This design was run with modified .lib files in place of the original ASAP7 PDK's. Gate delays, capacitances and power were changed (see the excerpt below), so these are not the results of the original ASAP7. The PDK's .lef, .gds and wire RC files are unchanged.

<file path="src/rtl/gru_seq_ctrl.sv">
// gru_seq_ctrl: sequencing controller for a combinational GRU cell.
// Accepts one sample X_t, presents X_t and h_{t-1} to the external cell,
// waits SETTLE_CYCLES edges, then captures h_t and offers it downstream.
// h_{t-1} is carried between samples of a sequence and cleared after the
// final sample, on clr, or on reset.
//
// Handshakes: a transfer happens on a rising edge where valid and ready are
// both high. The producer holds data stable while valid is high and ready is
// low. in_ready depends only on the FSM state, never on in_valid. out_valid
// does not depend on out_ready.
module gru_seq_ctrl #(
  parameter int DATA_WIDTH    = 8,
  parameter int FRACT_WIDTH   = 5,
  parameter int SETTLE_CYCLES = 2,
  parameter int CNT_W         = 8
) (
  input  logic                  clk,
  input  logic                  rst_n,
  input  logic                  clr,
  input  logic                  in_valid,
  output logic                  in_ready,
  input  logic [DATA_WIDTH-1:0] in_data,
  input  logic                  in_last,
  output logic [DATA_WIDTH-1:0] cell_x,
  output logic [DATA_WIDTH-1:0] cell_h_in,
  input  logic [DATA_WIDTH-1:0] cell_h_out,
  output logic                  out_valid,
  input  logic                  out_ready,
  output logic [DATA_WIDTH-1:0] out_h,
  output logic                  out_last,
  output logic [CNT_W-1:0]      step_cnt,
  output logic                  busy,
  output logic [1:0]            dbg_state
);

  // Fixed-point format is carried by the data only; no arithmetic here.
  localparam int unused_fract = FRACT_WIDTH;

  localparam logic [3:0]       SETTLE_INIT = 4'(SETTLE_CYCLES - 1);
  localparam logic [CNT_W-1:0] CNT_MAX     = {CNT_W{1'b1}};

  typedef enum logic [1:0] {
    IDLE   = 2'd0,
    SETTLE = 2'd1,
    EMIT   = 2'd2
  } state_t;

  state_t                state;
  logic [DATA_WIDTH-1:0] x_reg;
  logic [DATA_WIDTH-1:0] h_reg;
  logic                  last_reg;
  logic [3:0]            settle_cnt;

  // Cell operands come straight from registers so the cell sees clean inputs.
  assign cell_x    = x_reg;
  assign cell_h_in = h_reg;

  // Status derived from the state register only.
  assign in_ready  = (state == IDLE);
  assign busy      = (state != IDLE);
  assign dbg_state = state;

  // Main controller: accept, settle countdown, capture, emit, flush.
  always_ff @(posedge clk or negedge rst_n) begin
    if (!rst_n) begin
      state      <= IDLE;
      x_reg      <= '0;
      h_reg      <= '0;
      last_reg   <= 1'b0;
      settle_cnt <= '0;
      step_cnt   <= '0;
      out_h      <= '0;
      out_last   <= 1'b0;
      out_valid  <= 1'b0;
    end else if (clr) begin
      // Flush wins over any handshake on the same edge.
      state     <= IDLE;
      x_reg     <= '0;
      h_reg     <= '0;
      step_cnt  <= '0;
      out_valid <= 1'b0;
    end else begin
      case (state)
        IDLE: begin
          if (in_valid) begin
            x_reg      <= in_data;
            last_reg   <= in_last;
            settle_cnt <= SETTLE_INIT;
            state      <= SETTLE;
          end
        end
        SETTLE: begin
          if (settle_cnt != 4'd0) begin
            settle_cnt <= settle_cnt - 4'd1;
          end else begin
            h_reg     <= cell_h_out;
            out_h     <= cell_h_out;
            out_last  <= last_reg;
            out_valid <= 1'b1;
            state     <= EMIT;
          end
        end
        EMIT: begin
          if (out_ready) begin
            out_valid <= 1'b0;
            state     <= IDLE;
            if (out_last) begin
              // End of sequence: next sequence starts from a zero state.
              step_cnt <= '0;
              h_reg    <= '0;
            end else if (step_cnt != CNT_MAX) begin
              step_cnt <= step_cnt + 1'b1;
            end
          end
        end
        default: state <= IDLE;
      endcase
    end
  end

endmodule

</file>
<file path="config.mk">
export PLATFORM = asap7
export DESIGN_NAME = gru_seq_ctrl
export DESIGN_NICKNAME = d
export VERILOG_FILES = /design/src/rtl/gru_seq_ctrl.sv
export SDC_FILE = /design/constraint.sdc
export NUM_CORES = 1
export LEC_CHECK = 0
export BUFFER_PORTS_ARGS = -buffer_cell BUFx2_ASAP7_75t_R
export CAP_MARGIN = 10
export CORE_MARGIN = 1.2
export CORE_UTILIZATION = 54
export CORNER = TC
export DETAILED_ROUTE_END_ITERATION = 8
export PLACE_DENSITY = 0.82
export REMOVE_ABC_BUFFERS = 1
export SETUP_SLACK_MARGIN = 50.0
export SYNTH_ARGS = -nofsm -noshare
export SYNTH_HDL_FRONTEND = slang
export SYNTH_SLANG_ARGS = --single-unit
export TC_NLDM_LIB_FILES = /design/modified/asap7sc7p5t_AO_RVT_TT_nldm_211120.lib /design/modified/asap7sc7p5t_INVBUF_RVT_TT_nldm_220122.lib /design/modified/asap7sc7p5t_OA_RVT_TT_nldm_211120.lib /design/modified/asap7sc7p5t_SIMPLE_RVT_TT_nldm_211120.lib /design/modified/asap7sc7p5t_SEQ_RVT_TT_nldm_220123.lib
</file>
<file path="constraint.sdc">
# times in ps, capacitances in fF
create_clock -name clk -period 225 [get_ports clk]
set_input_delay 22.5 -clock clk [delete_from_list [all_inputs] [get_ports clk]]
set_output_delay 22.5 -clock clk [all_outputs]
set_load 1 [all_outputs]
</file>
<file path="asap7_excerpts/config.mk">
# Excerpt of asap7/config.mk
# The design's config.mk overrides what is set with ?=.
export DONT_USE_CELLS          = *x1p*_ASAP7* *xp*_ASAP7*
export DONT_USE_CELLS          += SDF* ICG*
export IO_PLACER_H             ?= M4
export IO_PLACER_V             ?= M5
export MIN_ROUTING_LAYER       ?= M2
export MIN_CLK_ROUTING_LAYER   ?= M4
export MAX_ROUTING_LAYER       ?= M7
</file>
<file path="asap7_excerpts/tech.lef">
# Excerpt of asap7/lef/asap7_tech_1x_201209.lef
LAYER M1
  TYPE ROUTING ;
  DIRECTION VERTICAL ;
  PITCH 0.036 ;
  WIDTH 0.018 ;
END M1
LAYER M2
  TYPE ROUTING ;
  DIRECTION HORIZONTAL ;
  WIDTH 0.018 ;
  PITCH 0.045 0.036 ;
END M2
LAYER M3
  TYPE ROUTING ;
  DIRECTION VERTICAL ;
  PITCH 0.036 ;
  WIDTH 0.018 ;
END M3
LAYER M4
  TYPE ROUTING ;
  DIRECTION HORIZONTAL ;
  PITCH 0.048 ;
  WIDTH 0.024 ;
END M4
LAYER M5
  TYPE ROUTING ;
  DIRECTION VERTICAL ;
  PITCH 0.048 ;
  WIDTH 0.024 ;
END M5
LAYER M6
  TYPE ROUTING ;
  DIRECTION HORIZONTAL ;
  PITCH 0.064 ;
  WIDTH 0.032 ;
END M6
LAYER M7
  TYPE ROUTING ;
  DIRECTION VERTICAL ;
  PITCH 0.064 ;
  WIDTH 0.032 ;
  TYPE ROUTING ;
  DIRECTION VERTICAL ;
END M7
# Excerpt of asap7/lef/asap7sc7p5t_28_R_1x_220121a.lef
SITE asap7sc7p5t
  CLASS CORE ;
  SIZE 0.054 BY 0.270 ;
END asap7sc7p5t
</file>
<file path="asap7_excerpts/setRC.tcl">
# Excerpt of asap7/setRC.tcl
# kohm/um and fF/um, for estimates until the routed wires are extracted.
set_layer_rc -layer M2 -resistance 4.62311E-02 -capacitance 1.84542E-01
set_layer_rc -layer M3 -resistance 3.63251E-02 -capacitance 1.53955E-01
set_layer_rc -layer M4 -resistance 2.03083E-02 -capacitance 1.89434E-01
set_layer_rc -layer M5 -resistance 1.93005E-02 -capacitance 1.71593E-01
set_layer_rc -layer M6 -resistance 1.18619E-02 -capacitance 1.76146E-01
set_layer_rc -layer M7 -resistance 1.25311E-02 -capacitance 1.47030E-01
set_wire_rc -signal -resistance 3.23151E-02 -capacitance 1.73323E-01
set_wire_rc -clock -resistance 5.13971E-02 -capacitance 1.44549E-01
</file>
<file path="asap7_excerpts/modified/cells.lib">
/* Modified .lib (not the original ASAP7 values) */
/* Excerpt of the modified library that the flow read. It holds, for a selection of cell families,
   the type with the most instances after synthesis of the first run. Some cells of the worst setup
   path after synthesis of the first run are included. Some of that path's arcs have their delay
   table, with only the index points near the path's slews and loads. Of an arc's conditions, only
   those that set its delay on the path are kept. Further tables are examples, with their first few
   index points only. All files have the units and conditions of the first. Other cells, attributes
   and tables are omitted. */
/* /design/modified/asap7sc7p5t_AO_RVT_TT_nldm_211120.lib (modified) */
library (asap7sc7p5t_AO_RVT_TT_nldm_211120) {
  delay_model : table_lookup;
  capacitive_load_unit (1,ff);
  leakage_power_unit : "1pW";
  time_unit : "1ps";
  voltage_unit : "1V";
  nom_voltage : 0.7;
  lu_table_template (delay_template_7x7_x1) {
    variable_1 : input_net_transition;
    variable_2 : total_output_net_capacitance;
  }
  cell (AO21x1_ASAP7_75t_R) {
    area : 0.08748;
    leakage_power () {
      value : 90.9998;
    }
    pin (Y) {
      direction : output;
      function : "(A1 * A2) + (B)";
    }
    pin (A1) {
      direction : input;
      capacitance : 0.600507;
      rise_capacitance : 0.600507;
      fall_capacitance : 0.591277;
    }
    pin (A2) {
      direction : input;
      capacitance : 0.615622;
      rise_capacitance : 0.615622;
      fall_capacitance : 0.615179;
    }
    pin (B) {
      direction : input;
      capacitance : 0.616396;
      rise_capacitance : 0.609671;
      fall_capacitance : 0.616396;
    }
  }
  cell (AO221x2_ASAP7_75t_R) {
    area : 0.16038;
    pin (Y) {
      direction : output;
      function : "(A1 * A2) + (B1 * B2) + (C)";
      timing () {
        related_pin : "A2";
        timing_sense : positive_unate;
        timing_type : combinational;
        when : "(A1 * !B1 * !B2 * !C)";
        cell_rise (delay_template_7x7_x1) {
          index_1 ("5, 10, 20, 40");
          index_2 ("1.44, 2.88");
          values ( \
            "23.423, 26.5694", \
            "24.3083, 27.4566", \
            "25.9988, 29.1358", \
            "29.6382, 32.6809" \
          );
        }
      }
    }
    pin (A1) {
      direction : input;
      capacitance : 0.509058;
      rise_capacitance : 0.501549;
      fall_capacitance : 0.509058;
    }
    pin (A2) {
      direction : input;
      capacitance : 0.472105;
      rise_capacitance : 0.469957;
      fall_capacitance : 0.472105;
    }
    pin (B1) {
      direction : input;
      capacitance : 0.558964;
      rise_capacitance : 0.55876;
      fall_capacitance : 0.558964;
    }
    pin (B2) {
      direction : input;
      capacitance : 0.523493;
      rise_capacitance : 0.523493;
      fall_capacitance : 0.517541;
    }
    pin (C) {
      direction : input;
      capacitance : 0.519786;
      rise_capacitance : 0.512684;
      fall_capacitance : 0.519786;
    }
  }
}
/* /design/modified/asap7sc7p5t_INVBUF_RVT_TT_nldm_220122.lib (modified) */
library (asap7sc7p5t_INVBUF_RVT_TT_nldm_211120) {
  lu_table_template (delay_template_7x7_x1) {
    variable_1 : input_net_transition;
    variable_2 : total_output_net_capacitance;
  }
  power_lut_template (power_template_7x7_x1) {
    variable_1 : input_transition_time;
    variable_2 : total_output_net_capacitance;
  }
  cell (BUFx2_ASAP7_75t_R) {
    area : 0.0729;
    leakage_power () {
      value : 62.756;
    }
    pin (Y) {
      direction : output;
      function : "A";
      timing () {
        related_pin : "A";
        timing_sense : positive_unate;
        timing_type : combinational;
        cell_rise (delay_template_7x7_x1) {
          index_1 ("5, 10, 20");
          index_2 ("1.44, 2.88");
          values ( \
            "9.94068, 11.8869", \
            "10.9842, 12.8895", \
            "12.8805, 14.7987" \
          );
        }
      }
    }
    pin (A) {
      direction : input;
      capacitance : 0.416738;
      rise_capacitance : 0.416738;
      fall_capacitance : 0.416699;
    }
  }
  cell (INVx1_ASAP7_75t_R) {
    area : 0.04374;
    leakage_power () {
      value : 24.0446;
    }
    pin (Y) {
      direction : output;
      function : "!A";
      timing () {
        related_pin : "A";
        timing_sense : negative_unate;
        timing_type : combinational;
        cell_rise (delay_template_7x7_x1) {
          index_1 ("5, 10");
          index_2 ("0.72, 1.44, 2.88");
          values ( \
            "5.66386, 8.06982, 12.7719", \
            "7.13348, 9.52504, 14.1966" \
          );
        }
      }
      internal_power () {
        related_pin : "A";
        rise_power (power_template_7x7_x1) {
          index_1 ("5, 10");
          index_2 ("0.72, 1.44, 2.88");
          values ( \
            "0.0875347, 0.089825, 0.0913723", \
            "0.0836906, 0.0858514, 0.086513" \
          );
        }
      }
    }
    pin (A) {
      direction : input;
      capacitance : 0.52074;
      rise_capacitance : 0.52074;
      fall_capacitance : 0.520503;
    }
  }
}
/* /design/modified/asap7sc7p5t_OA_RVT_TT_nldm_211120.lib (modified) */
library (asap7sc7p5t_OA_RVT_TT_nldm_211120) {
  lu_table_template (delay_template_7x7_x1) {
    variable_1 : input_net_transition;
    variable_2 : total_output_net_capacitance;
  }
  power_lut_template (power_template_7x7_x1) {
    variable_1 : input_transition_time;
    variable_2 : total_output_net_capacitance;
  }
  cell (OA21x2_ASAP7_75t_R) {
    area : 0.10206;
    leakage_power () {
      value : 106.693;
    }
    pin (Y) {
      direction : output;
      function : "(A1 * B) + (A2 * B)";
      timing () {
        related_pin : "A1";
        timing_sense : positive_unate;
        timing_type : combinational;
        cell_rise (delay_template_7x7_x1) {
          index_1 ("5, 10, 20");
          index_2 ("1.44, 2.88");
          values ( \
            "12.2002, 14.3334", \
            "13.0799, 15.2116", \
            "14.9946, 17.0939" \
          );
        }
      }
      internal_power () {
        related_pin : "B";
        when : "(!A1 * A2)";
        rise_power (power_template_7x7_x1) {
          index_1 ("5, 10, 20");
          index_2 ("1.44, 2.88, 5.76");
          values ( \
            "0.121859, 0.127747, 0.133722", \
            "0.119261, 0.124972, 0.131099", \
            "0.116325, 0.118969, 0.125624" \
          );
        }
      }
    }
    pin (A1) {
      direction : input;
      capacitance : 0.404919;
      rise_capacitance : 0.399416;
      fall_capacitance : 0.404919;
    }
    pin (A2) {
      direction : input;
      capacitance : 0.42697;
      rise_capacitance : 0.426265;
      fall_capacitance : 0.42697;
    }
    pin (B) {
      direction : input;
      capacitance : 0.418037;
      rise_capacitance : 0.418037;
      fall_capacitance : 0.412531;
    }
  }
}
/* /design/modified/asap7sc7p5t_SIMPLE_RVT_TT_nldm_211120.lib (modified) */
library (asap7sc7p5t_SIMPLE_RVT_TT_nldm_211120) {
  lu_table_template (delay_template_7x7_x1) {
    variable_1 : input_net_transition;
    variable_2 : total_output_net_capacitance;
  }
  cell (AND2x2_ASAP7_75t_R) {
    area : 0.08748;
    leakage_power () {
      value : 98.8588;
    }
    pin (Y) {
      direction : output;
      function : "(A * B)";
      timing () {
        related_pin : "A";
        timing_sense : positive_unate;
        timing_type : combinational;
        cell_rise (delay_template_7x7_x1) {
          index_1 ("5, 10, 20");
          index_2 ("1.44, 2.88, 5.76");
          values ( \
            "11.9692, 14.1763, 18.0109", \
            "12.7153, 14.9157, 18.7651", \
            "14.1372, 16.3339, 20.1735" \
          );
        }
      }
    }
    pin (A) {
      direction : input;
      capacitance : 0.449493;
      rise_capacitance : 0.449493;
      fall_capacitance : 0.437196;
    }
    pin (B) {
      direction : input;
      capacitance : 0.489479;
      rise_capacitance : 0.489203;
      fall_capacitance : 0.489479;
    }
  }
  cell (NAND2x1_ASAP7_75t_R) {
    area : 0.08748;
    leakage_power () {
      value : 57.4784;
    }
    pin (Y) {
      direction : output;
      function : "(!A) + (!B)";
      timing () {
        related_pin : "A";
        timing_sense : negative_unate;
        timing_type : combinational;
        cell_rise (delay_template_7x7_x1) {
          index_1 ("5, 10");
          index_2 ("0.72, 1.44");
          values ( \
            "6.12249, 7.87137", \
            "7.13457, 8.94086" \
          );
        }
      }
    }
    pin (A) {
      direction : input;
      capacitance : 0.742637;
      rise_capacitance : 0.742637;
      fall_capacitance : 0.715478;
    }
    pin (B) {
      direction : input;
      capacitance : 0.742748;
      rise_capacitance : 0.741632;
      fall_capacitance : 0.742748;
    }
  }
  cell (NOR2x1_ASAP7_75t_R) {
    area : 0.08748;
    leakage_power () {
      value : 36.1076;
    }
    pin (Y) {
      direction : output;
      function : "(!A * !B)";
      timing () {
        related_pin : "A";
        timing_sense : negative_unate;
        timing_type : combinational;
        cell_rise (delay_template_7x7_x1) {
          index_1 ("5, 10, 20");
          index_2 ("0.72, 1.44");
          values ( \
            "9.21118, 11.9957", \
            "10.7035, 13.51", \
            "13.0728, 16.1957" \
          );
        }
      }
    }
    pin (A) {
      direction : input;
      capacitance : 0.961306;
      rise_capacitance : 0.925193;
      fall_capacitance : 0.961306;
    }
    pin (B) {
      direction : input;
      capacitance : 0.976493;
      rise_capacitance : 0.976493;
      fall_capacitance : 0.974122;
    }
  }
  cell (OR3x1_ASAP7_75t_R) {
    area : 0.08748;
    leakage_power () {
      value : 70.1384;
    }
    pin (Y) {
      direction : output;
      function : "(A) + (B) + (C)";
    }
    pin (A) {
      direction : input;
      capacitance : 0.532358;
      rise_capacitance : 0.532358;
      fall_capacitance : 0.530471;
    }
    pin (B) {
      direction : input;
      capacitance : 0.497756;
      rise_capacitance : 0.487569;
      fall_capacitance : 0.497756;
    }
    pin (C) {
      direction : input;
      capacitance : 0.498013;
      rise_capacitance : 0.486876;
      fall_capacitance : 0.498013;
    }
  }
  cell (OR4x2_ASAP7_75t_R) {
    area : 0.11664;
    pin (Y) {
      direction : output;
      function : "(A) + (B) + (C) + (D)";
      timing () {
        related_pin : "A";
        timing_sense : positive_unate;
        timing_type : combinational;
        cell_fall (delay_template_7x7_x1) {
          index_1 ("10, 20, 40");
          index_2 ("2.88, 5.76, 11.52");
          values ( \
            "27.7075, 32.1408, 39.3472", \
            "29.0236, 33.4695, 40.6736", \
            "32.3704, 36.7979, 44.0073" \
          );
        }
      }
    }
    pin (A) {
      direction : input;
      capacitance : 0.534827;
      rise_capacitance : 0.534827;
      fall_capacitance : 0.533913;
    }
    pin (B) {
      direction : input;
      capacitance : 0.496419;
      rise_capacitance : 0.485872;
      fall_capacitance : 0.496419;
    }
    pin (C) {
      direction : input;
      capacitance : 0.493492;
      rise_capacitance : 0.483251;
      fall_capacitance : 0.493492;
    }
    pin (D) {
      direction : input;
      capacitance : 0.509164;
      rise_capacitance : 0.498092;
      fall_capacitance : 0.509164;
    }
  }
  cell (TIEHIx1_ASAP7_75t_R) {
    area : 0.04374;
    leakage_power () {
      value : 0.569941;
    }
    pin (H) {
      direction : output;
      function : "1";
    }
  }
}
/* /design/modified/asap7sc7p5t_SEQ_RVT_TT_nldm_220123.lib (modified) */
library (asap7sc7p5t_SEQ_RVT_TT_nldm_220123) {
  lu_table_template (delay_template_7x7) {
    variable_1 : input_net_transition;
    variable_2 : total_output_net_capacitance;
  }
  power_lut_template (passive_power_template_7x1) {
    variable_1 : input_transition_time;
  }
  cell (DFFASRHQNx1_ASAP7_75t_R) {
    area : 0.37908;
    leakage_power () {
      value : 256.814;
    }
    pin (QN) {
      direction : output;
      function : "IQN";
      timing () {
        related_pin : "CLK";
        timing_sense : non_unate;
        timing_type : rising_edge;
        cell_fall (delay_template_7x7) {
          index_1 ("5, 10, 20");
          index_2 ("1.44, 2.88, 5.76");
          values ( \
            "43.5998, 50.4121, 60.484", \
            "44.8934, 51.7091, 61.7809", \
            "47.4127, 54.2297, 64.3033" \
          );
        }
      }
    }
    pin (CLK) {
      direction : input;
      capacitance : 0.402722;
      rise_capacitance : 0.402722;
      fall_capacitance : 0.401154;
      internal_power () {
        when : "(!D * !RESETN * !SETN * !QN)";
        rise_power (passive_power_template_7x1) {
          index_1 ("5, 10, 20");
          values ( \
            "0.20026, 0.198081, 0.194421" \
          );
        }
      }
    }
    pin (D) {
      direction : input;
      capacitance : 0.488661;
      rise_capacitance : 0.488661;
      fall_capacitance : 0.486117;
    }
    pin (RESETN) {
      direction : input;
      capacitance : 0.643617;
      rise_capacitance : 0.643617;
      fall_capacitance : 0.641472;
    }
    pin (SETN) {
      direction : input;
      capacitance : 0.939122;
      rise_capacitance : 0.937199;
      fall_capacitance : 0.939122;
    }
    ff (IQN,IQNN) {
      clear : "!SETN";
      clocked_on : "CLK";
      next_state : "!D";
      preset : "!RESETN";
    }
  }
}
</file>
Results with the modified .lib:
The excerpt's cells in the synthesized netlist of the first run
- cells by type (cell ; number ; total area (um2)):
    DFFASRHQNx1 ; 41 ; 15.542
    INVx1 ; 39 ; 1.706
    OA21x2 ; 15 ; 1.531
    AO21x1 ; 15 ; 1.312
    AND2x2 ; 10 ; 0.875
    OR3x1 ; 9 ; 0.787
    BUFx2 ; 9 ; 0.656
    NOR2x1 ; 5 ; 0.437
    NAND2x1 ; 4 ; 0.350
    AO221x2 ; 2 ; 0.321
    OR4x2 ; 1 ; 0.117
    TIEHIx1 ; 1 ; 0.044
    other types (22) ; 53 ; 6.386
    total ; 204 ; 30.064

Worst setup path after synthesis of the first run, arc by arc
Ideal clock, no wire load.
- path kind: register -> register
- clock arrival at the launching flip-flop: 0.0 ps
- arcs (cell ; pins ; edges ; input transition (ps) ; fanout ; output load (fF) ; arc delay (ps)):
    DFFASRHQNx1 ; CLK to QN ; rise to fall ; 0.0 ; 5 ; 2.66 ; 48.1
    OR4x2 ; A to Y ; fall to fall ; 27.5 ; 7 ; 3.93 ; 31.9
    NOR2x1 ; A to Y ; fall to rise ; 15.8 ; 2 ; 1.10 ; 13.7
    AO21x2 ; A2 to Y ; rise to rise ; 14.6 ; 6 ; 2.91 ; 20.2
    AO221x2 ; A2 to Y ; rise to rise ; 13.6 ; 1 ; 0.49 ; 22.8
- arrival: 136.7 ps
- required time: 210.9 ps
- setup slack: 74.2 ps

Results with the modified .lib:
==> results.yml, run 1 <==
synthesis:
  ys_types: 34
  yosys.area.top_type: "DFFASRHQNx1"
  synth-xor-area-share: 0
  syn_inst: 204
  synth-seq-cells: 41
  ys_warn_count: 1
  yosysSeqAreaShare: 0.517
  synth_area_um2: 30.1
  synth_adder_area_share: 0
  avgSynthCellArea_um2: 0.147
  yosys.area_share.simple: 0.137
  synth_top_area_share: 0.517
  yosys-top-cells-area: "DFFASRHQNx1, INVx1, AO22x1, OA21x2, AO21x1"
  synth_compound_gate_area_share: 0.239
  synth_comb_area_leader: "compound AO/OA/AOI/OAI gates"
setup_path:
  critical_path_class: "flop to flop"
  cp-start-kind: "flop"
  crit_chain: "INVx4 > NAND3x1 > NOR2x1 > AO22x1"
  ff2ff_setup_slack_ps: 59
  required_ps: 241
  cp_top_family: "flip-flops"
  cp_slowest_cell: "DFFASRHQNx1"
  worstPathArrival_ps: 181
  max_stage_delay_ps: 62
  cp_max_fo: 13
  worst-path-buf-inv: 1
  end_kind: "flop"
clock_network:
  cts_sinks: 41
  clockRootBuffer: "BUFx2"
  cts-hold-fix-buffers: 0
  cts_htree_levels: 2
  worstSkewPairLatency_ps: 28
  cts-resized-gates: 0
  cts_setup_buffers: 0
  numCtsBuffers: 5
  clockBufferDepth: 2
  clkTransAtPathRegs_ps: 20
  cts_tree: "done"
timing:
  grt_setup_unrepaired: "false"
  min_period_ps: 166
  fin_skew_ps: 2.75
  drv_slew: 0
  hold_viol: 0
  tightest_slew_ps: 98.0
  finalSetupViolations: 0
  finalSetupTns_ps: 0
  whs_ps: 3.18
  fin_crit_sh: 0.736
  relSlewSlack: 0.694
  max_freq_ghz: 6.04
die:
  die_h_um: 9.86
  ioPinCount: 60
  rows: 27
  dieArea_um2: 97.2
  initial_utilization: 0.557
  core-area_um2: 53.9
  die_w_um: 9.86
placement:
  place_area_um2: 36.6
  dpl.hpwl_um: 449
  portBuffers: 59
  gp_congestion: 0.532
worst_hold_path:
  hp-class: "input port to flop"
layout:
  fillers: 318
  fin_area_um2: 37.1
  final_common_cell: "BUFx2"
  drive_gt1_frac: 0.368
  mostFrequentLayoutCells: "BUFx2, DFFASRHQNx1, TIEHIx1, INVx1"
  nNetsFinal: 320
  finalCoreUtilization: 0.689
  n_antenna_cell: 0
  synthToLayoutAreaGrowth_pct: 23.6
power:
  power_uw: 513
  p_leak_nw: 16.2
  peakVddDrop_mv: 3.22
  power_density_nw_per_um2: 13800
routing:
  avgRoutedWirePerCell_um: 1.68
  num_vias: 2206
  ant_nets: 0
  drt_wl_total_um: 594
  drc: 0
  via_per_inst: 6.25
  dr.first_iter.drc_count: 63
  dr.pass1.iters: 4
global_route:
  grt_usage: 0.0766
  grt_pass1_vias: 2108
  grt_max_degree: 42
  grt_pass1_wl_um: 973
  gr-total-overflow: 0
run_status:
  status: "complete, no violations"
run:
  cap_viol_max_count: 0
-- worst register-to-register path, stage delays in order, from the launching register on --
cell         delay, ps
DFFASRHQNx1         62
INVx4               16
NAND3x1              8
NOR2x1              41
AO22x1              26
-- per-stage QoR --
| stage | setup slack, ps | cells |
|---|---|---|
| after floorplan | 42.1 | 231 |
| after CTS | 59.4 | 353 |
| after global placement | 66.2 | 345 |
| final | 59.4 | 353 |
| after detailed placement | 62.7 | 345 |
| after global routing | 53.4 | 353 |
-- final cells by class --
class / count / area, µm² / share of cell area
Clock buffer: 6 / 0.437 / 0.0118
Clock inverter: 2 / 0.117 / 0.00314
Inverter: 42 / 1.98 / 0.0534
Multi-Input combinational cell: 107 / 11.3 / 0.305
Sequential cell: 41 / 15.5 / 0.418
Tap cell: 54 / 1.57 / 0.0424
Tie cell: 41 / 1.79 / 0.0483
Timing Repair Buffer: 60 / 4.39 / 0.118
-- layer usage --
layer / global-route usage / part of all wire / vias up / routed length (µm)
M1: - / - / 831 / -
M6: 0 / 0 / 0 / 0
M3: 0.148 / 0.47 / 162 / 280
M2: 0.170 / 0.38 / 1176 / 224
M4: 0.0298 / 0.10 / 37 / 61
M5: 0.0280 / 0.045 / 0 / 27
M7: 0 / 0 / - / 0
-- final timing paths --
path / startpoint / depth (start not counted) / to
worst max register to register: dbg_state[0] / 4 / cell_h_in[5]
worst min register to register: settle_cnt[3] / 1 / settle_cnt[3]
worst max-delay path: dbg_state[0] / 4 / cell_h_in[5]
worst min-delay path: in_data[4] / 2 / cell_x[4]
max in group asynchronous: rst_n / 1 / step_cnt[3]
min in group asynchronous: rst_n / 1 / step_cnt[2]
-- synthesized netlist by cell type --
library cell and count:
AO221x2 2, AND2x2 10, INVx1 39, OA31x2 1, BUFx2 9, OA211x2 7
INVx6 1, INVx4 1, AO22x1 12, AND5x1 1, AOI21x1 3, DFFASRHQNx1 41
AO21x1 15, OAI22x1 2, OR3x1 9, INVx3 1, OR2x4 1, NAND2x1 4
AOI221x1 1, OR4x2 1, OA21x2 15, AO21x2 1, OR2x2 1, NOR2x1 5
OR4x1 2, BUFx4f 2, NAND3x1 1, OR5x1 1, AND4x1 4, OAI21x1 2
AND3x1 4, TIEHIx1 1, AO32x1 2, BUFx6f 2
-- cell families (layout without fill, tap and decap cells) --
family          count (synthesis)  count (layout)
compound gates                 63              63
buf+inv                        55             110
simple gates                   44              44
flops                          41              41
other cells                     1              41
-- power breakdown --
part           leakage, nW  switching [mW]  total, mW  internal [mW]
clock network        0.236          0.0609     0.0893         0.0284
registers             5.68          0.0267      0.203          0.176
logic                 10.3           0.113      0.221          0.109
total                 16.2           0.200      0.513          0.313
(Power assumes the default switching activity.)
==> run 2, diff against run 1 <==
clock period = 165 ps   (was 225 ps; I/O delays follow)
Results with the modified .lib:
==> results.yml, run 2 (synthesis gave the netlist of run 1 again) <==
run_status:
  status: "complete, no violations"
timing:
  grt_setup_unrepaired: "true"
  fin_ws_ps: 12.2
  relSlewSlack: 0.681
  min_period_ps: 153
  finalSetupViolations: 0
  fin_skew_ps: 3.54
  hold_viol: 0
  max_freq_ghz: 6.54
  whs_ps: 2.26
  tightest_slew_ps: 102
  fin_crit_sh: 0.926
  drv_slew: 0
clock_network:
  cts_tree: "done"
  worstSkewPairLatency_ps: 29
  clockBufferDepth: 2
  cts_sinks: 41
  cts_htree_levels: 2
  clockRootBuffer: "BUFx2"
  numCtsBuffers: 5
  clkTransAtPathRegs_ps: 22
layout:
  n_antenna_cell: 0
  multi_input_area_um2: 12.3
  nNetsFinal: 389
  fillers: 214
  seqCellArea_um2: 15.5
  drive_gt1_frac: 0.549
  final_common_cell: "BUFx2"
  synthToLayoutAreaGrowth_pct: 51.1
  mostFrequentLayoutCells: "BUFx2, BUFx3, DFFASRHQNx1, TIEHIx1, INVx1"
routing:
  ant_nets: 0
  dr.pass1.iters: 4
  drc: 0
  wl_m2_um: 250
  m4_wirelength_um: 100
  wl_m3_um: 418
  dr.first_iter.drc_count: 35
  num_vias: 2715
  via_per_inst: 6.43
  avgRoutedWirePerCell_um: 1.91
  drt_wl_total_um: 804
power:
  power_uw: 834
  p_leak_nw: 24.1
  power_density_nw_per_um2: 18400
  peakVddDrop_mv: 5.89
run:
  cap_viol_max_count: 0
placement:
  gp_congestion: 0.547
  pre_cts_ws_ps: 8.03
  portBuffers: 59
  dpl.hpwl_um: 466
setup_path:
  max_stage_delay_ps: 49
  end_kind: "flop"
  worstPathArrival_ps: 169
  cp_slowest_cell: "DFFASRHQNx1"
  cp_max_fo: 6
  cp-start-kind: "flop"
  crit_chain: "OR4x2 > NOR2x2 > AO21x2 > AO221x2"
  critical_path_class: "flop to flop"
  required_ps: 181
die:
  ioPinCount: 60
  die_w_um: 9.86
  initial_utilization: 0.557
  core-area_um2: 53.9
  rows: 27
  die_h_um: 9.86
  dieArea_um2: 97.2
global_route:
  grt_pass1_vias: 2471
  grt_usage: 0.0962
  gr-total-overflow: 0
  grt_max_degree: 42
  grt_pass1_wl_mm: 1.21
worst_hold_path:
  hp-class: "input port to flop"
[run 2: final cells by class]
class / instances / area share
Timing Repair Buffer: 128 / 0.251
Clock buffer: 5 / 0.00802
Sequential cell: 41 / 0.342
Multi-Input combinational cell: 108 / 0.271
Tap cell: 54 / 0.0347
Inverter: 42 / 0.0491
Clock inverter: 3 / 0.00449
Tie cell: 41 / 0.0395
[run 2: where the power goes]
| part | switching [mW] | internal [mW] |
|---|---|---|
| Sequential | 0.0256 | 0.240 |
| Combinational | 0.203 | 0.238 |
| Clock | 0.0922 | 0.0351 |
| Total | 0.321 | 0.513 |
[run 2: final timing paths]
kind / start / endpoint / slack, ps / cells past startpoint
min reg2reg: last_reg / out_last / 44 / 1
max in group asynchronous: rst_n / cell_x[2] / 132 / 2
min: out_ready / dbg_state[1] / 2 / 3
max reg2reg: step_cnt[3] / step_cnt[5] / 12 / 4
max: step_cnt[3] / step_cnt[5] / 12 / 4
min in group asynchronous: rst_n / step_cnt[1] / 5 / 2
[run 2: metal layers]
layer,track usage,vias up,share of wire
M1,-,969,-
M2,0.197,1440,0.31
M3,0.204,254,0.52
M4,0.0360,52,0.12
M5,0.0305,0,0.041
M6,0,0,0
M7,0,-,0
[run 2: worst max-delay path, delay by kind of cell (launching register included)]
kind | cells | cell delay [ps]
DFF | 1 | 49
and+or+nand+nor | 2 | 47
AOI/OAI and AO/OA | 2 | 44
[run 2: per-stage QoR]
step	utilization	TNS (ps)	std cells	cell area, µm²
2_1_floorplan	-	-168	231	30.6
3_3_place_gp	0.696	0	356	37.6
3_5_place_dp	0.696	0	356	37.6
4_1_cts	0.805	0	409	43.4
5_1_grt	0.842	0	422	45.4
6_report	0.842	0	422	45.4
[run 2: what timing repair did]
item,in CTS,in global routing
endpoints found under the setup margin,53,57
hold endpoints to repair,18,0
pin swaps,24,24
hold buffers,14,0
setup buffers,28,13
cloned,3,0
gates resized for setup,47,25
